### config.mk
export PLATFORM = ihp-sg13g2
export DESIGN_NAME = dm_arbiter
export DESIGN_NICKNAME = d
export VERILOG_FILES = /design/src/rtl/dm_arbiter_pkg.sv /design/src/rtl/dm_byte_merge.sv /design/src/rtl/dm_arbiter.sv
export SDC_FILE = /design/constraint.sdc
export NUM_CORES = 1
export LEC_CHECK = 0
export ABC_AREA = 1
export CORE_UTILIZATION = 30
export DETAILED_ROUTE_END_ITERATION = 10
export DONT_BUFFER_PORTS = 1
export SLEW_MARGIN = 30
export SYNTH_ARGS = -nofsm -noshare
export SYNTH_HDL_FRONTEND = slang
export SYNTH_HIERARCHICAL = 1
export SYNTH_SLANG_ARGS = --single-unit
### constraint.sdc
create_clock -name CLK -period 1.5 [get_ports CLK]
set_input_delay 0.15 -clock CLK [delete_from_list [all_inputs] [get_ports CLK]]
set_output_delay 0.15 -clock CLK [all_outputs]
set_load 0.1 [all_outputs]
### src/rtl/dm_arbiter_pkg.sv
// Shared encodings for the data-memory arbiter and its byte-merge helper.
// Imported by the arbiter top and the merge sub-module.
package dm_arbiter_pkg;

    typedef enum logic [1:0] {
        ST_IDLE  = 2'd0,
        ST_XFER  = 2'd1,
        ST_MERGE = 2'd2,
        ST_ACK   = 2'd3
    } state_t;

    typedef enum logic {
        OWN_C = 1'b0,
        OWN_D = 1'b1
    } owner_t;

    localparam int BYTE_W = 8;

endpackage

### src/rtl/dm_byte_merge.sv
// Combinational per-byte select between an existing word and new store data.
// Also used for sub-word store support in the memory-access stage.
module dm_byte_merge
    import dm_arbiter_pkg::*;
#(
    parameter int DW = 32
) (
    input  logic [DW-1:0]        i_old,
    input  logic [DW-1:0]        i_new,
    input  logic [DW/BYTE_W-1:0] i_be,
    output logic [DW-1:0]        o_merged
);

    always_comb begin
        o_merged = i_old;
        for (int i = 0; i < DW / BYTE_W; i++) begin
            if (i_be[i]) begin
                o_merged[BYTE_W*i +: BYTE_W] = i_new[BYTE_W*i +: BYTE_W];
            end
        end
    end

endmodule

### src/rtl/dm_arbiter.sv
// Two-requester arbiter for the single-port data memory; partial writes are
// performed as read-modify-write because the memory only has a word write enable.
module dm_arbiter
    import dm_arbiter_pkg::*;
#(
    parameter int DW         = 32,
    parameter int AW         = 32,
    parameter int FIXED_PRIO = 0
) (
    input  logic            CLK,
    input  logic            RST,
    input  logic            c_req,
    input  logic            c_we,
    input  logic [AW-1:0]   c_addr,
    input  logic [DW-1:0]   c_wdata,
    input  logic [DW/8-1:0] c_be,
    output logic            c_ack,
    output logic [DW-1:0]   c_rdata,
    input  logic            d_req,
    input  logic            d_we,
    input  logic [AW-1:0]   d_addr,
    input  logic [DW-1:0]   d_wdata,
    input  logic [DW/8-1:0] d_be,
    output logic            d_ack,
    output logic [DW-1:0]   d_rdata,
    output logic            dm_we,
    output logic [AW-1:0]   dm_addr,
    output logic [DW-1:0]   dm_din,
    input  logic [DW-1:0]   dm_dout,
    output logic            busy
);

    localparam int            BW        = DW / 8;
    localparam logic [BW-1:0] BE_FULL   = '1;
    localparam logic [AW-1:0] WORD_MASK = {{(AW-2){1'b1}}, 2'b00};

    state_t          r_state;
    state_t          w_state_nxt;
    owner_t          r_owner;
    owner_t          r_last_owner;
    owner_t          w_grant_owner;
    logic            w_grant;
    logic            r_we;
    logic [AW-1:0]   r_addr;
    logic [DW-1:0]   r_wdata;
    logic [BW-1:0]   r_be;
    logic [DW-1:0]   r_merge_q;
    logic [DW-1:0]   r_c_rdata;
    logic [DW-1:0]   r_d_rdata;
    logic [DW-1:0]   w_merged;

    dm_byte_merge #(.DW(DW)) u_merge (
        .i_old    (dm_dout),
        .i_new    (r_wdata),
        .i_be     (r_be),
        .o_merged (w_merged)
    );

    always_comb begin
        w_state_nxt   = r_state;
        w_grant       = 1'b0;
        w_grant_owner = OWN_C;
        dm_we         = 1'b0;
        dm_addr       = '0;
        dm_din        = '0;
        case (r_state)
            ST_IDLE: begin
                // On a tie, round-robin hands the slot to whoever did not go last.
                if (c_req && d_req) begin
                    w_grant       = 1'b1;
                    w_grant_owner = ((FIXED_PRIO != 0) || (r_last_owner == OWN_D)) ? OWN_C : OWN_D;
                end else if (c_req) begin
                    w_grant       = 1'b1;
                    w_grant_owner = OWN_C;
                end else if (d_req) begin
                    w_grant       = 1'b1;
                    w_grant_owner = OWN_D;
                end
                if (w_grant) begin
                    w_state_nxt = ST_XFER;
                end
            end
            ST_XFER: begin
                dm_addr     = r_addr;
                w_state_nxt = ST_ACK;
                if (r_we) begin
                    if (r_be == BE_FULL) begin
                        dm_we  = 1'b1;
                        dm_din = r_wdata;
                    end else if (r_be != '0) begin
                        w_state_nxt = ST_MERGE;
                    end
                end
            end
            ST_MERGE: begin
                dm_addr     = r_addr;
                dm_we       = 1'b1;
                dm_din      = r_merge_q;
                w_state_nxt = ST_ACK;
            end
            ST_ACK: begin
                w_state_nxt = ST_IDLE;
            end
            default: begin
                w_state_nxt = ST_IDLE;
            end
        endcase
    end

    always_ff @(posedge CLK or posedge RST) begin
        if (RST) begin
            r_state      <= ST_IDLE;
            r_owner      <= OWN_C;
            r_last_owner <= OWN_D;
            r_c_rdata    <= '0;
            r_d_rdata    <= '0;
        end else begin
            r_state <= w_state_nxt;
            if (w_grant) begin
                r_owner <= w_grant_owner;
            end
            if (r_state == ST_XFER && !r_we) begin
                if (r_owner == OWN_C) begin
                    r_c_rdata <= dm_dout;
                end else begin
                    r_d_rdata <= dm_dout;
                end
            end
            if (r_state == ST_ACK) begin
                r_last_owner <= r_owner;
            end
        end
    end

    // Transaction payload is only consumed while busy, so it needs no reset.
    always_ff @(posedge CLK) begin
        if (w_grant) begin
            if (w_grant_owner == OWN_C) begin
                r_we    <= c_we;
                r_addr  <= c_addr & WORD_MASK;
                r_wdata <= c_wdata;
                r_be    <= c_be;
            end else begin
                r_we    <= d_we;
                r_addr  <= d_addr & WORD_MASK;
                r_wdata <= d_wdata;
                r_be    <= d_be;
            end
        end
        if (r_state == ST_XFER) begin
            r_merge_q <= w_merged;
        end
    end

    assign c_ack   = (r_state == ST_ACK) && (r_owner == OWN_C);
    assign d_ack   = (r_state == ST_ACK) && (r_owner == OWN_D);
    assign c_rdata = r_c_rdata;
    assign d_rdata = r_d_rdata;
    assign busy    = (r_state != ST_IDLE);

endmodule

## After elaboration in Yosys (flattened, before gate mapping)

Cells that the tools add are included.

| storage, ports and cells | value |
|---|---|
| input bits | 174 |
| word-level logic and storage cells | 56 |
| flip-flop bits (word level) | 169 |
| output and inout bits | 132 |

| cells by class | value |
|---|---|
| multiplexer cells | 29 |
| reduce and logical (&&, ||, !) cells | 11 |
| bitwise operators | 1 |
| equal/unequal tests | 5 |

Operators by type and width:

| kind | number |
|---|---|
| 2-to-1 mux 32 bit | 5 |
| one-hot mux 32 bit (2 select lines) | 1 |
| 2-to-1 mux 8 bit | 4 |
| 2-to-1 mux 1 bit | 15 |
| one-hot mux 2 bit (4 select lines) | 1 |
| equality test 2 bit, second input constant | 2 |
| equality test 4 bit, second input constant | 1 |
| logical AND 1 bit | 4 |
| 2-to-1 mux 4 bit | 1 |
| AND reduction 2 bit | 2 |
| nonzero test 4 bit | 1 |
| equality test 2 x 1 -> 1 bit, second input constant | 1 |
| logical NOT 2 bit | 1 |
| 2-to-1 mux 2 bit | 1 |
| != test 2 x 1 -> 1 bit, second input constant | 1 |
| one-hot mux 1 bit (2 select lines) | 1 |
| nonzero test 2 bit | 1 |
| OR reduction 2 bit | 1 |
| logical NOT 1 bit | 1 |
| inverter 1 bit | 1 |

## Depth between registers and ports, before layout

Gate-level depths: netlist of run 1.

| depth | value |
|---|---|
| word-level depth | 6 |
| mapped depth | 10 |
| mapped depth without buffers | 6 |

## By module

Netlist of run 1, hierarchy kept.

Modules (own cells, without submodules):

| module | seq. area each (um^2) | times used | area each (um^2) | cells an instance |
|---|---|---|---|---|
| dm_arbiter | 8181.1 | 1 | 16213.5 | 1071 |
| dm_byte_merge | 0.0 | 1 | 1248.3 | 104 |

## Worst setup path after synthesis of run 1

OpenSTA, ideal clock, no wires.

| timing | value |
|---|---|
| kind | flip-flop to output port |
| start | register r_state[0] |
| end | output dm_din[10] |
| arrival time | 1.414 ns |
| buffers on the path | 3 |
| data required time | 1.350 ns |
| path slack | -0.064 ns |
| stages on the path, launching flop included | 8 |
| cells stage by stage | dfrbpq_1 nand2_2 buf_8 nor2b_1 nand2_1 buf_4 buf_8 o21ai_1 |

| on the way | value |
|---|---|
| word-level cells in the longest chain between the ends | 2 |
| elaborated cells between the ends (all ways) | 3 |
| those cells by class | eq/ne: 2; mux: 1 |

Ends and longest elaborated chain:

| what | RTL line | source |
|---|---|---|
| from (decl) | dm_arbiter.sv:37 | `state_t r_state;` |
| from (signal assigned) | dm_arbiter.sv:118 | `r_state <= w_state_nxt;` |
| equality test 2 bit or equality test 2 x 1 -> 1 bit (tied branches) | dm_arbiter.sv:66 | `case (r_state)` |
| one-hot mux 32 bit (2 select lines) * | dm_arbiter.sv:66 |  |
| to (decl) | dm_arbiter.sv:28 | `output logic [DW-1:0] dm_din,` |

Every way passes the cells marked *; elsewhere a longest branch is shown, timed or not.

## Worst setup path after layout of run 1

| timing | value |
|---|---|
| start | register r_be[2] |
| end | output dm_din[23] |

| on the way | value |
|---|---|
| word-level cells in the longest chain between the ends | 4 |

Ends and longest elaborated chain:

| what | RTL line | source |
|---|---|---|
| from (decl) | dm_arbiter.sv:46 | `logic [BW-1:0] r_be;` |
| from (signal assigned) | dm_arbiter.sv:142 | `r_be <= c_be;` |
| from (signal assigned) | dm_arbiter.sv:147 | `r_be <= d_be;` |
| equality test 4 bit | dm_arbiter.sv:87 | `if (r_be == BE_FULL) begin` |
| 2-to-1 mux 32 bit | dm_arbiter.sv:87 |  |
| 2-to-1 mux 32 bit | dm_arbiter.sv:86 | `if (r_we) begin` |
| one-hot mux 32 bit (2 select lines) | dm_arbiter.sv:66 |  |

No other way between the ends.

==> results of run 1 <==
-- through the flow --
stage	hold WS (ns)	worst slack [ns]	util (%)
3_3_place_gp	0.275	0.139	34.2
4_1_cts	0.000886	-0.0458	41.4
6_report	-0.0137	-0.0148	42.0
2_1_floorplan	0.268	-0.0639	-
5_1_grt	0.00783	-0.121	42.0
3_5_place_dp	0.280	0.152	34.2
-- report_power, final --
part	internal, mW	total [mW]	switching (mW)
registers	9.20	10.0	0.824
logic	4.31	13.6	9.26
clock network	3.18	4.71	1.53
-- state kept, by name, summed over array words and instances, names as in the netlist --
| signal | count |
|---|---|
| r_addr | 30 |
| r_state | 2 |
| c_rdata | 32 |
| r_merge_q | 32 |
| d_rdata | 32 |
| r_wdata | 32 |
| r_last_owner | 1 |
| r_owner | 1 |
| r_be | 4 |
| r_we | 1 |
-- timing repair --
item	4_1_cts	5_1_grt
gates resized for setup	28	45
hold buffers	150	1
hold endpoints to repair	158	1
pin swaps	8	11
endpoints found under the setup margin	60	72
setup buffers	5	12
-- area by class of cell --
class / count / area (sq um) / share of cell area (%)
sequential: 167 / 8190 / 33.9
multi-input combinational: 713 / 6540 / 27.1
timing repair buffer: 428 / 5830 / 24.2
clock buffer: 49 / 1500 / 6.23
inverter: 212 / 1290 / 5.33
tie: 101 / 733 / 3.04
clock inverter: 7 / 38.1 / 0.158
-- worst max-delay path: stages (launching register included) --
cell and delay (ns):
dfrbpq_2 0.19, nand2_2 0.05, nor3_2 0.12, nand2_2 0.10
buf_8 0.11, buf_1 0.07, o21ai_1 0.18, buf_8 0.17
-- worst max-delay path by stage --
| stage | startpoint | endpoint | slack (ns) |
|---|---|---|---|
| floorplan | r_state[0]$_DFFE_PP0P_ | dm_din[10] | -0.06 |
| global placement | r_be[0]$_DFFE_PP_ | dm_din[11] | 0.14 |
| detailed placement | r_be[2]$_DFFE_PP_ | dm_din[11] | 0.15 |
| CTS | r_be[2]$_DFFE_PP_ | dm_din[20] | -0.05 |
| global route | r_be[2]$_DFFE_PP_ | dm_din[15] | -0.12 |
| finish | r_be[2]$_DFFE_PP_ | dm_din[23] | -0.01 |
-- cells by family after synthesis --
logic type / share of synthesized area (%)
AO/OA/AOI/OAI: 8.96
other: 0.0831
AND/OR/NAND/NOR: 24.7
buffers and inverters: 16.1
multiplexers: 3.33
flip-flops: 46.9
-- placed cells by master (no fill, tap or decap) --
| cell | Yosys | final |
|---|---|---|
| a21oi_1 | 60 | 60 |
| nor3_2 | 0 | 1 |
| a21oi_2 | 9 | 9 |
| nor2b_1 | 31 | 9 |
| nand2_1 | 336 | 334 |
| buf_1 | 11 | 178 |
| o21ai_1 | 98 | 98 |
| inv_16 | 4 | 4 |
| dlygate4sd3_1 | 0 | 151 |
| dfrbpq_2 | 0 | 5 |
| tielo | 1 | 2 |
| inv_4 | 1 | 2 |
| inv_1 | 206 | 210 |
| nand2b_2 | 1 | 1 |
| buf_4 | 14 | 8 |
| nor2_2 | 3 | 3 |
| nor2b_2 | 0 | 22 |
| nand3_1 | 1 | 1 |
| nor2_1 | 4 | 4 |
| dfrbpq_1 | 167 | 162 |
| tiehi | 1 | 99 |
| buf_16 | 9 | 18 |
| inv_2 | 1 | 3 |
| buf_2 | 18 | 16 |
| buf_8 | 29 | 106 |
| nand2_2 | 70 | 72 |
| mux2_1 | 32 | 32 |
| nand4_1 | 67 | 67 |
-- routing by layer --
layer | vias up | track usage [%] | part of all wire (%)
Metal1 | 4658 | - | -
Metal3 | 332 | 12.9 | 46
Metal5 | - | 0 | 0
Metal2 | 4173 | 18.8 | 49
Metal4 | 0 | 0.293 | 4.4
==> flow_summary_export.csv, run 1 <==
group,metric,value,unit
cts,cts.path.max_buffers,3,
yosys,synth_flop_cell,"dfrbpq_1",
detailed_routing,detail-route-antenna-nets,0,
floorplan,taps,0,
cts,numCtsBuffers,49,
layout,area_delta_synth_final,38.2,%
place,post-place-cells,1452,
global_route,grt_pass1_vias,9321,
floorplan,io_pins,306,
yosys,syn_inst,1175,
detailed_routing,viasPerCell,5.46,
power_and_ir_drop,vdd_drop_max,13.0,mV
floorplan,initial_core_util,30.4,%
detailed_routing,drc_errors,0,
global_route,grt_pass1_wl,68400,um
critical_path,reg2reg_depth,8,
detailed_routing,wl_metal3,21400,um
critical_path,arrival,1.36,ns
sta,maxSlewViolCount,0,
global_route,grt-ovfl-total,0,
cts,clkLatencyLatePin,0.38,ns
floorplan,core.rowCount,63,
yosys,synthTopCellsByCount,"nand2_1 (336), inv_1 (206), dfrbpq_1 (167), o21ai_1 (98), nand2_2 (70)",
global_route,grtUsageTotal,7.85,%
floorplan,die_width,276,um
layout,nFillCells,3429,
sta,maxSlewHeadroom,82.0,%
critical_path,crit_fanout,8,
yosys,yosys_warnings,4,
sta,timing.hold.ws,-0.0137,ns
detailed_routing,wl_metal4,2050,um
global_route,antenna_found_initial,0,
power_and_ir_drop,power,28.3,mW
detailed_routing,vias,9163,
critical_path,rrSetupSlack,0.08,ns
detailed_routing,drt-total-wl,46300,um
critical_path,path_class,"register to output pin",
floorplan,coreArea,0.0574,sq mm
sta,skew,0.0113,ns
place,place_area,0.0196,sq mm
min_path,whs_path_depth,3,
sta,drv_fanout,1,
cts,cts_root_buf,"buf_8",
yosys,synth.area.top_cells,"dfrbpq_1 (47%), nand2_1 (14%), inv_1 (6.4%)",
critical_path,regToRegEndpoint,"r_wdata[2]$_DFFE_PP_",
global_route,grt_max_degree,55,
critical_path,startpoint_type,"register",
sta,fin_crit_sh,101,%
layout,final_cells,1677,
sta,tightest_slew,0.451,ns
critical_path,rr_startpoint,"r_state[0]$_DFFE_PP0P_",
place,gp_congestion,0.576,
sta,finalWorstSetupSlack,-0.0148,ns
yosys,ys_seq_area_share,46.9,%
power_and_ir_drop,pwr_density_cell,1170,mW/mm^2
sta,fin_setup_tns,-0.0579,ns
detailed_routing,dr.pass1.iters,5,
place,io_buffers,0,
min_path,hp-start,"d_req",
layout,stdcell_area,0.0241,sq mm
yosys,netlist.area_leader.share,46.9,%
sta,min_period,1.51,ns
outcome,status,"finished with violations",
job,cap_violations,0,
sta,setup_violations,6,
yosys,synth_most_common_cell,"nand2_1",
layout,drive_gt1_share,16.1,%
detailed_routing,drt_iter0_markers,606,
critical_path,endpoint_kind,"output pin",
cts,cts_tree,"built",
layout,nets,1846,
yosys,syn_area_per_cell,14.9,sq um
yosys,netlist_area,0.0175,sq mm
critical_path,crit_required,1.35,ns
detailed_routing,wl_per_cell,27.6,um
sta,grt_setup_unrepaired,"yes",
place,place_hpwl,34100,um
cts,clkTransAtPathRegs,0.03,ns
floorplan,dieArea,0.0763,sq mm
sta,fmax,660,MHz
detailed_routing,wl_metal2,22800,um
yosys,synth.largest_area_cell,"dfrbpq_1",
min_path,whs_endpoint,"r_wdata[27]$_DFFE_PP_",
min_path,hp-class,"primary input to register",
yosys,yosysUniqueCellTypes,25,
yosys,ys_ff_latch,167,
outcome,violations,"hold timing, fanout limit, setup timing",
power_and_ir_drop,p_leak,2300,nW
cts,clkSinkCount,167,
layout,n_antenna_cell,0,
cts,h-tree-depth,5,
sta,hold_viol_final,13,
floorplan,die_h,276,um
(Power assumes the default switching activity.)
==> inputs of run 2 (changes only) <==
--- a/config.mk
+++ b/config.mk
@@ -6,7 +6,7 @@
 export NUM_CORES = 1
 export LEC_CHECK = 0
 export ABC_AREA = 1
-export CORE_UTILIZATION = 30
+export CORE_UTILIZATION = 27
 export DETAILED_ROUTE_END_ITERATION = 10
 export DONT_BUFFER_PORTS = 1
 export SLEW_MARGIN = 30
==> run 2 against run 1 <==
Critical endpoint is now dm_din[12]. Register-to-register slack worse by 0.03 ns. Cell area is 1.8% higher. Cell count is 2.0% higher. Largest power group unchanged. Highest routed layer is now Metal5. Setup slack worse by 0.011 ns. Global-route usage is 0.21 points lower. The run still ends with hold timing, fanout limit, setup timing unresolved. Fmax is 0.70% lower. Flip-flop and latch count stayed put. Non-clock buffer count is 33 higher. Clock-buffer cell count stayed put. Via count is 2.0% higher. Wire length is 6.9% higher. Critical path type unchanged. Combinational power hardly changed.
==> flow_summary_export.csv, run 2 (synthesized netlist as in run 1, its figures left out) <==
group,metric,value,unit
outcome,status,"finished with violations",
outcome,violations,"hold timing, fanout limit, setup timing",
critical_path,endpoint_kind,"output pin",
sta,fmax,656,MHz
sta,grt_setup_unrepaired,"yes",
cts,clkLatencyLatePin,0.39,ns
critical_path,startpoint_type,"register",
place,place_hpwl,35200,um
floorplan,initial_core_util,27.6,%
place,io_buffers,0,
global_route,antenna_found_initial,0,
sta,setup_violations,5,
detailed_routing,drc_errors,0,
floorplan,dieArea,0.0837,sq mm
critical_path,regToRegEndpoint,"r_state[0]$_DFFE_PP0P_",
critical_path,cp_slowest_stage_delay,0.21,ns
critical_path,rr_startpoint,"r_be[0]$_DFFE_PP_",
cts,numCtsBuffers,49,
job,cap_violations,0,
critical_path,critical_path.cell_chain,"inv_4 > nor3_2 > nand2_2 > buf_8 > buf_16 > buf_1 > o21ai_1 > buf_8",
global_route,metal4_usage,0.312,%
sta,maxSlewViolCount,0,
min_path,whs_endpoint,"r_wdata[23]$_DFFE_PP_",
global_route,grt_use_metal2,18.2,%
layout,drive_gt1_share,16.2,%
global_route,grt_pass1_vias,9527,
global_route,grt_pass1_wl,72300,um
layout,stdcell_area,0.0246,sq mm
detailed_routing,detail-route-antenna-nets,0,
sta,fin_crit_sh,102,%
floorplan,die_width,289,um
global_route,grtUsageTotal,7.64,%
critical_path,path_class,"register to output pin",
critical_path,rrSetupSlack,0.05,ns
detailed_routing,dr.pass1.iters,5,
sta,hold_viol_final,2,
place,place_area,0.0197,sq mm
floorplan,die_h,289,um
floorplan,coreArea,0.0633,sq mm
detailed_routing,wl_per_cell,29.0,um
cts,clkTransAtPathRegs,0.03,ns
global_route,grt-ovfl-total,0,
global_route,top_usage_layer,"Metal2",
detailed_routing,vias,9345,
critical_path,cpMaxStageDelayCell,"dfrbpq_2",
cts,cts.path.max_buffers,3,
power_and_ir_drop,p_leak,2640,nW
critical_path,crit_required,1.35,ns
global_route,grt_max_degree,50,
layout,final_common_cell,"nand2_1",
power_and_ir_drop,vdd_drop_max,12.3,mV
cts,cts_tree,"built",
sta,timing.hold.ws,-0.00235,ns
critical_path,crit_fanout,8,
sta,min_period,1.53,ns
detailed_routing,viasPerCell,5.46,
min_path,whs_path_depth,3,
sta,finalWorstSetupSlack,-0.0254,ns
critical_path,reg2reg_depth,17,
power_and_ir_drop,power,28.4,mW
layout,n_antenna_cell,0,
cts,clkSinkCount,167,
global_route,metal3_usage,12.6,%
sta,skew,0.0217,ns
detailed_routing,drt_iter0_markers,630,
floorplan,taps,0,
min_path,hp-class,"primary input to register",
critical_path,arrival,1.38,ns
sta,maxSlewHeadroom,82.1,%
critical_path,critical_path.most_common_cell,"buf_8",
layout,area_delta_synth_final,40.6,%
place,post-place-cells,1454,
layout,final_core_util,38.8,%
cts,h-tree-depth,5,
cts,cts_root_buf,"buf_8",
layout,layout_common_cells,"nand2_1 (333), inv_1 (210), buf_1 (192)",
detailed_routing,drt-total-wl,49500,um
place,gp_congestion,0.575,
floorplan,io_pins,306,
floorplan,core.rowCount,66,
sta,tightest_slew,0.448,ns
sta,drv_fanout,1,
power_and_ir_drop,pwr_density_cell,1160,mW/mm^2
layout,final_cells,1710,
min_path,hp-start,"d_req",
place,pre_cts_ws,0.108,ns
layout,nets,1879,
[run 2: final cells by class]
class / instances / area [sq um]
fill: 3884 / 38800
sequential: 167 / 8190
multi-input combinational: 713 / 6540
timing repair buffer: 461 / 6260
clock buffer: 49 / 1500
inverter: 212 / 1290
tie: 101 / 733
clock inverter: 7 / 38.1
[run 2: per-stage QoR]
| step | setup TNS, ns | hold slack (ns) |
|---|---|---|
| after CTS | -0.991 | 0.00353 |
| after detailed placement | 0 | 0.279 |
| after global routing | -1.98 | 0.00560 |
| after floorplan | -1.85 | 0.268 |
| after global placement | 0 | 0.276 |
| final | -0.0666 | -0.00235 |
[run 2: worst max-delay path by stage]
| stage | end | slack [ns] | from | cells after the start |
|---|---|---|---|---|
| 2_1_floorplan | dm_din[10] | -0.06 | r_state[0]$_DFFE_PP0P_ | 7 |
| 3_3_place_gp | r_wdata[12]$_DFFE_PP_ | 0.17 | r_state[0]$_DFFE_PP0P_ | 7 |
| 3_5_place_dp | r_wdata[2]$_DFFE_PP_ | 0.11 | r_state[0]$_DFFE_PP0P_ | 9 |
| 4_1_cts | dm_din[0] | -0.07 | r_be[3]$_DFFE_PP_ | 7 |
| 5_1_grt | dm_din[11] | -0.12 | r_state[1]$_DFFE_PP0P_ | 8 |
| 6_report | dm_din[12] | -0.03 | r_be[0]$_DFFE_PP_ | 8 |
[run 2: metal layers]
metal	wire [um]	vias up	share of wire [%]
Metal5	2	-	0.0040
Metal4	2540	2	5.1
Metal3	22700	344	46
Metal2	24300	4262	49
Metal1	-	4737	-
[run 2: worst max-delay path, delay by kind of cell, from the launching register on]
| family | cells | cell delay [ns] |
|---|---|---|
| simple gates | 2 | 0.22 |
| compound gates | 1 | 0.14 |
| flops | 1 | 0.21 |
| buf+inv | 5 | 0.44 |
[run 2: what timing repair did]
action,CTS,global route
pin swaps,9,13
endpoints found under the setup margin,60,70
hold endpoints to repair,164,2
setup buffers,22,16
hold buffers,161,2
resized for setup,28,49
cloned,0,0
[run 2: report_power, final]
part / switching, mW / internal, mW
clock network: 1.58 / 3.18
registers: 0.844 / 9.20
logic: 9.33 / 4.32
total: 11.7 / 16.7
==> inputs of run 3 (changes only) <==
--- a/config.mk
+++ b/config.mk
@@ -6,11 +6,10 @@
 export NUM_CORES = 1
 export LEC_CHECK = 0
 export ABC_AREA = 1
+export BUFFER_PORTS_ARGS = -buffer_cell sg13g2_buf_1
 export CORE_UTILIZATION = 27
 export DETAILED_ROUTE_END_ITERATION = 10
-export DONT_BUFFER_PORTS = 1
 export SLEW_MARGIN = 30
 export SYNTH_ARGS = -nofsm -noshare
 export SYNTH_HDL_FRONTEND = slang
-export SYNTH_HIERARCHICAL = 1
 export SYNTH_SLANG_ARGS = --single-unit
==> run 3 against run 2 <==
The run ends with fanout limit, setup timing unresolved. Cell area is 8.4% lower. Sequential power barely moved. Clock power shrank 1%. Worst hold slack improved by 0.017 ns. Setup slack lost 0.062 ns. Critical path depth is 1 lower. Core utilization shrank 0.49 points. Via count decreased by 6.6%. Clock-buffer cell count unchanged. Wire length is 13% lower. Combinational power is 6% lower. Clock skew decreased by 0.016 ns. Critical path type unchanged. Largest power group unchanged.
==> flow_summary_export.csv, run 3 <==
group,metric,value,unit
critical_path,startpoint_type,"register",
critical_path,regToRegEndpoint,"c_rdata[2]$_DFFE_PP0P_",
yosys,synthMuxAreaShare,0,%
cts,clkLatencyLatePin,0.37,ns
yosys,synthSimpleGateAreaFrac,21.6,%
power_and_ir_drop,vdd_drop_max,23.8,mV
critical_path,endpoint,"dm_din[19]",
sta,min_period,1.59,ns
critical_path,arrival,1.44,ns
global_route,grt_pass1_vias,9083,
floorplan,io_pins,306,
sta,hold_viol_final,0,
yosys,netlist.area_leader.share,51.1,%
critical_path,endpoint_kind,"output pin",
floorplan,taps,0,
job,cap_violations,0,
sta,skew,0.00608,ns
layout,nFillCells,3796,
critical_path,rrSetupSlack,0.29,ns
yosys,syn_inst,1168,
yosys,synth.largest_area_cell,"dfrbpq_1",
cts,clkTransAtPathRegs,0.03,ns
cts,h-tree-depth,5,
critical_path,critical_path.most_common_cell,"buf_8",
detailed_routing,drt_iter0_markers,412,
cts,clkSinkCount,167,
sta,finalWorstSetupSlack,-0.0876,ns
floorplan,die_width,279,um
yosys,yosysUniqueCellTypes,22,
cts,cts_root_buf,"buf_8",
floorplan,dieArea,0.0776,sq mm
yosys,syn_area_per_cell,13.7,sq um
detailed_routing,drc_errors,0,
global_route,grt_max_degree,17,
sta,fmax,630,MHz
detailed_routing,wl_per_cell,25.1,um
global_route,grt-ovfl-total,0,
layout,final_core_util,38.3,%
outcome,status,"finished with violations",
yosys,synthTopCellsByCount,"nand2_1 (341), inv_1 (240), dfrbpq_1 (167), a21oi_1 (101), o21ai_1 (98)",
place,place_hpwl,35600,um
cts,cts_tree,"built",
yosys,synth-xor-area-share,0,%
yosys,synth_compound_area_share,13.4,%
critical_path,rr_startpoint,"r_state[1]$_DFFE_PP0P_",
cts,numCtsBuffers,49,
detailed_routing,viasPerCell,5.07,
layout,final_common_cell,"buf_1",
power_and_ir_drop,pwr_density_cell,1220,mW/mm^2
critical_path,cp_slowest_stage_delay,0.22,ns
detailed_routing,drt-total-wl,43200,um
critical_path,critical_path.cell_chain,"nand2_2 > nor3_2 > nand2_2 > buf_8 > buf_8 > o21ai_1 > buf_8",
layout,layout_common_cells,"buf_1 (341), nand2_1 (338), inv_1 (244)",
yosys,ys_seq_area_share,51.1,%
power_and_ir_drop,p_leak,2410,nW
yosys,netlist_area,0.0160,sq mm
min_path,hp-class,"primary input to register",
yosys,synth_most_common_cell,"nand2_1",
place,gp_congestion,0.572,
yosys,yosys_warnings,1,
floorplan,die_h,279,um
detailed_routing,detail-route-antenna-nets,0,
sta,tightest_slew,0.487,ns
sta,maxSlewHeadroom,80.6,%
global_route,grtUsageTotal,7.23,%
floorplan,core.rowCount,64,
critical_path,cp-startpoint,"r_be[2]$_DFFE_PP_",
sta,maxSlewViolCount,0,
layout,final_cells,1723,
cts,cts.path.max_buffers,3,
critical_path,path_class,"register to output pin",
critical_path,reg2reg_depth,7,
sta,grt_setup_unrepaired,"yes",
floorplan,coreArea,0.0588,sq mm
layout,area_delta_synth_final,40.4,%
place,post-place-cells,1628,
detailed_routing,dr.pass1.iters,4,
detailed_routing,vias,8727,
layout,n_antenna_cell,0,
sta,drv_fanout,1,
yosys,synth_flop_cell,"dfrbpq_1",
critical_path,crit_fanout,6,
sta,setup_violations,19,
critical_path,crit_required,1.35,ns
min_path,whs_path_depth,3,
yosys,synth_comb_area_leader,"simple AND/OR/NAND/NOR gates",
floorplan,initial_core_util,27.3,%
global_route,antenna_found_initial,0,
place,io_buffers,299,
outcome,violations,"fanout limit, setup timing",
critical_path,cpMaxStageDelayCell,"o21ai_1",
yosys,ys_ff_latch,167,
layout,drive_gt1_share,10.5,%
layout,nets,1892,
global_route,grt_pass1_wl,63900,um
yosys,synth.area.top_cells,"dfrbpq_1 (51%), nand2_1 (15%), inv_1 (8.2%)",
sta,fin_crit_sh,106,%
[run 3: changes by cell type after synthesis, moves of 9 or more]
cell     previous run  this run
nand2_2            70         1
nand3_1             1        67
nand4_1            67         1
a21oi_1            60       101
inv_1             206       240
a22oi_1             0        32
mux2_1             32         0
buf_8              29         6
buf_2              18        30
buf_4              14        24
a21oi_2             9         0
buf_16              9         0
[run 3: cells by family after synthesis]
kind of cell	Yosys count
other	2
buffers and inverters	318
flip-flops	167
AO/OA/AOI/OAI	231
AND/OR/NAND/NOR	450
[run 3: how the worst min path moves through the flow]
stage	to	startpoint	slack, ns
after global routing	r_addr[28]$_DFFE_PP_	c_addr[28]	0.004
after global placement	c_rdata[25]$_DFFE_PP0P_	c_rdata[25]$_DFFE_PP0P_	0.28
final	d_rdata[25]$_DFFE_PP0P_	dm_dout[25]	0.02
after detailed placement	c_rdata[20]$_DFFE_PP0P_	c_rdata[20]$_DFFE_PP0P_	0.28
after floorplan	r_addr[10]$_DFFE_PP_	r_addr[10]$_DFFE_PP_	0.27
after CTS	r_addr[9]$_DFFE_PP_	c_addr[9]	0.0009
[run 3: routing by layer]
metal | wire length, um | up-vias | track usage, % | part of all wire [%]
Metal5 | 10 | - | 0 | 0.023
Metal4 | 985 | 4 | 0.0445 | 2.3
Metal3 | 19600 | 166 | 12.0 | 45
Metal2 | 22600 | 3826 | 17.4 | 52
Metal1 | - | 4731 | - | -
[run 3: final cells by class]
class	instances	area (sq um)	share of cell area, %
multi-input cells	681	5680	25.2
clock inverters	7	38.1	0.169
repair buffers	476	5000	22.2
clock buffers	49	1500	6.69
inverters	242	1340	5.98
tie cells	101	733	3.26
flip-flops and latches	167	8190	36.4
[run 3: what timing repair did]
| action | CTS | global route |
|---|---|---|
| endpoints found under the setup margin | 62 | 61 |
| hold endpoints to repair | 63 | 1 |
| pin swaps | 9 | 4 |
| hold buffers | 31 | 1 |
| resized for setup | 18 | 24 |
| setup buffers | 7 | 0 |
[run 3: metrics by stage]
step	hold slack, ns	power, mW	setup WS (ns)	setup TNS (ns)	area, sq um
2_1_floorplan	0.269	18.9	-0.0288	-0.660	16800
3_3_place_gp	0.276	22.5	0.145	0	20200
3_5_place_dp	0.279	22.7	0.139	0	20200
4_1_cts	0.000936	27.6	-0.107	-1.64	22400
5_1_grt	0.00396	28.9	-0.177	-3.51	22500
6_report	0.0151	27.5	-0.0876	-0.763	22500
[run 3: power by group]
| part | internal (mW) | total [mW] | switching [mW] |
|---|---|---|---|
| combinational | 3.66 | 12.8 | 9.14 |
| sequential | 9.19 | 10.0 | 0.851 |
| clock | 3.18 | 4.70 | 1.52 |
[run 3: critical path: cells and delay by family, from the launching register on]
family,cells,cell delay [ns]
buffers and inverters,3,0.36
AND/OR/NAND/NOR,3,0.31
AO/OA/AOI/OAI,1,0.22
flip-flops,1,0.19
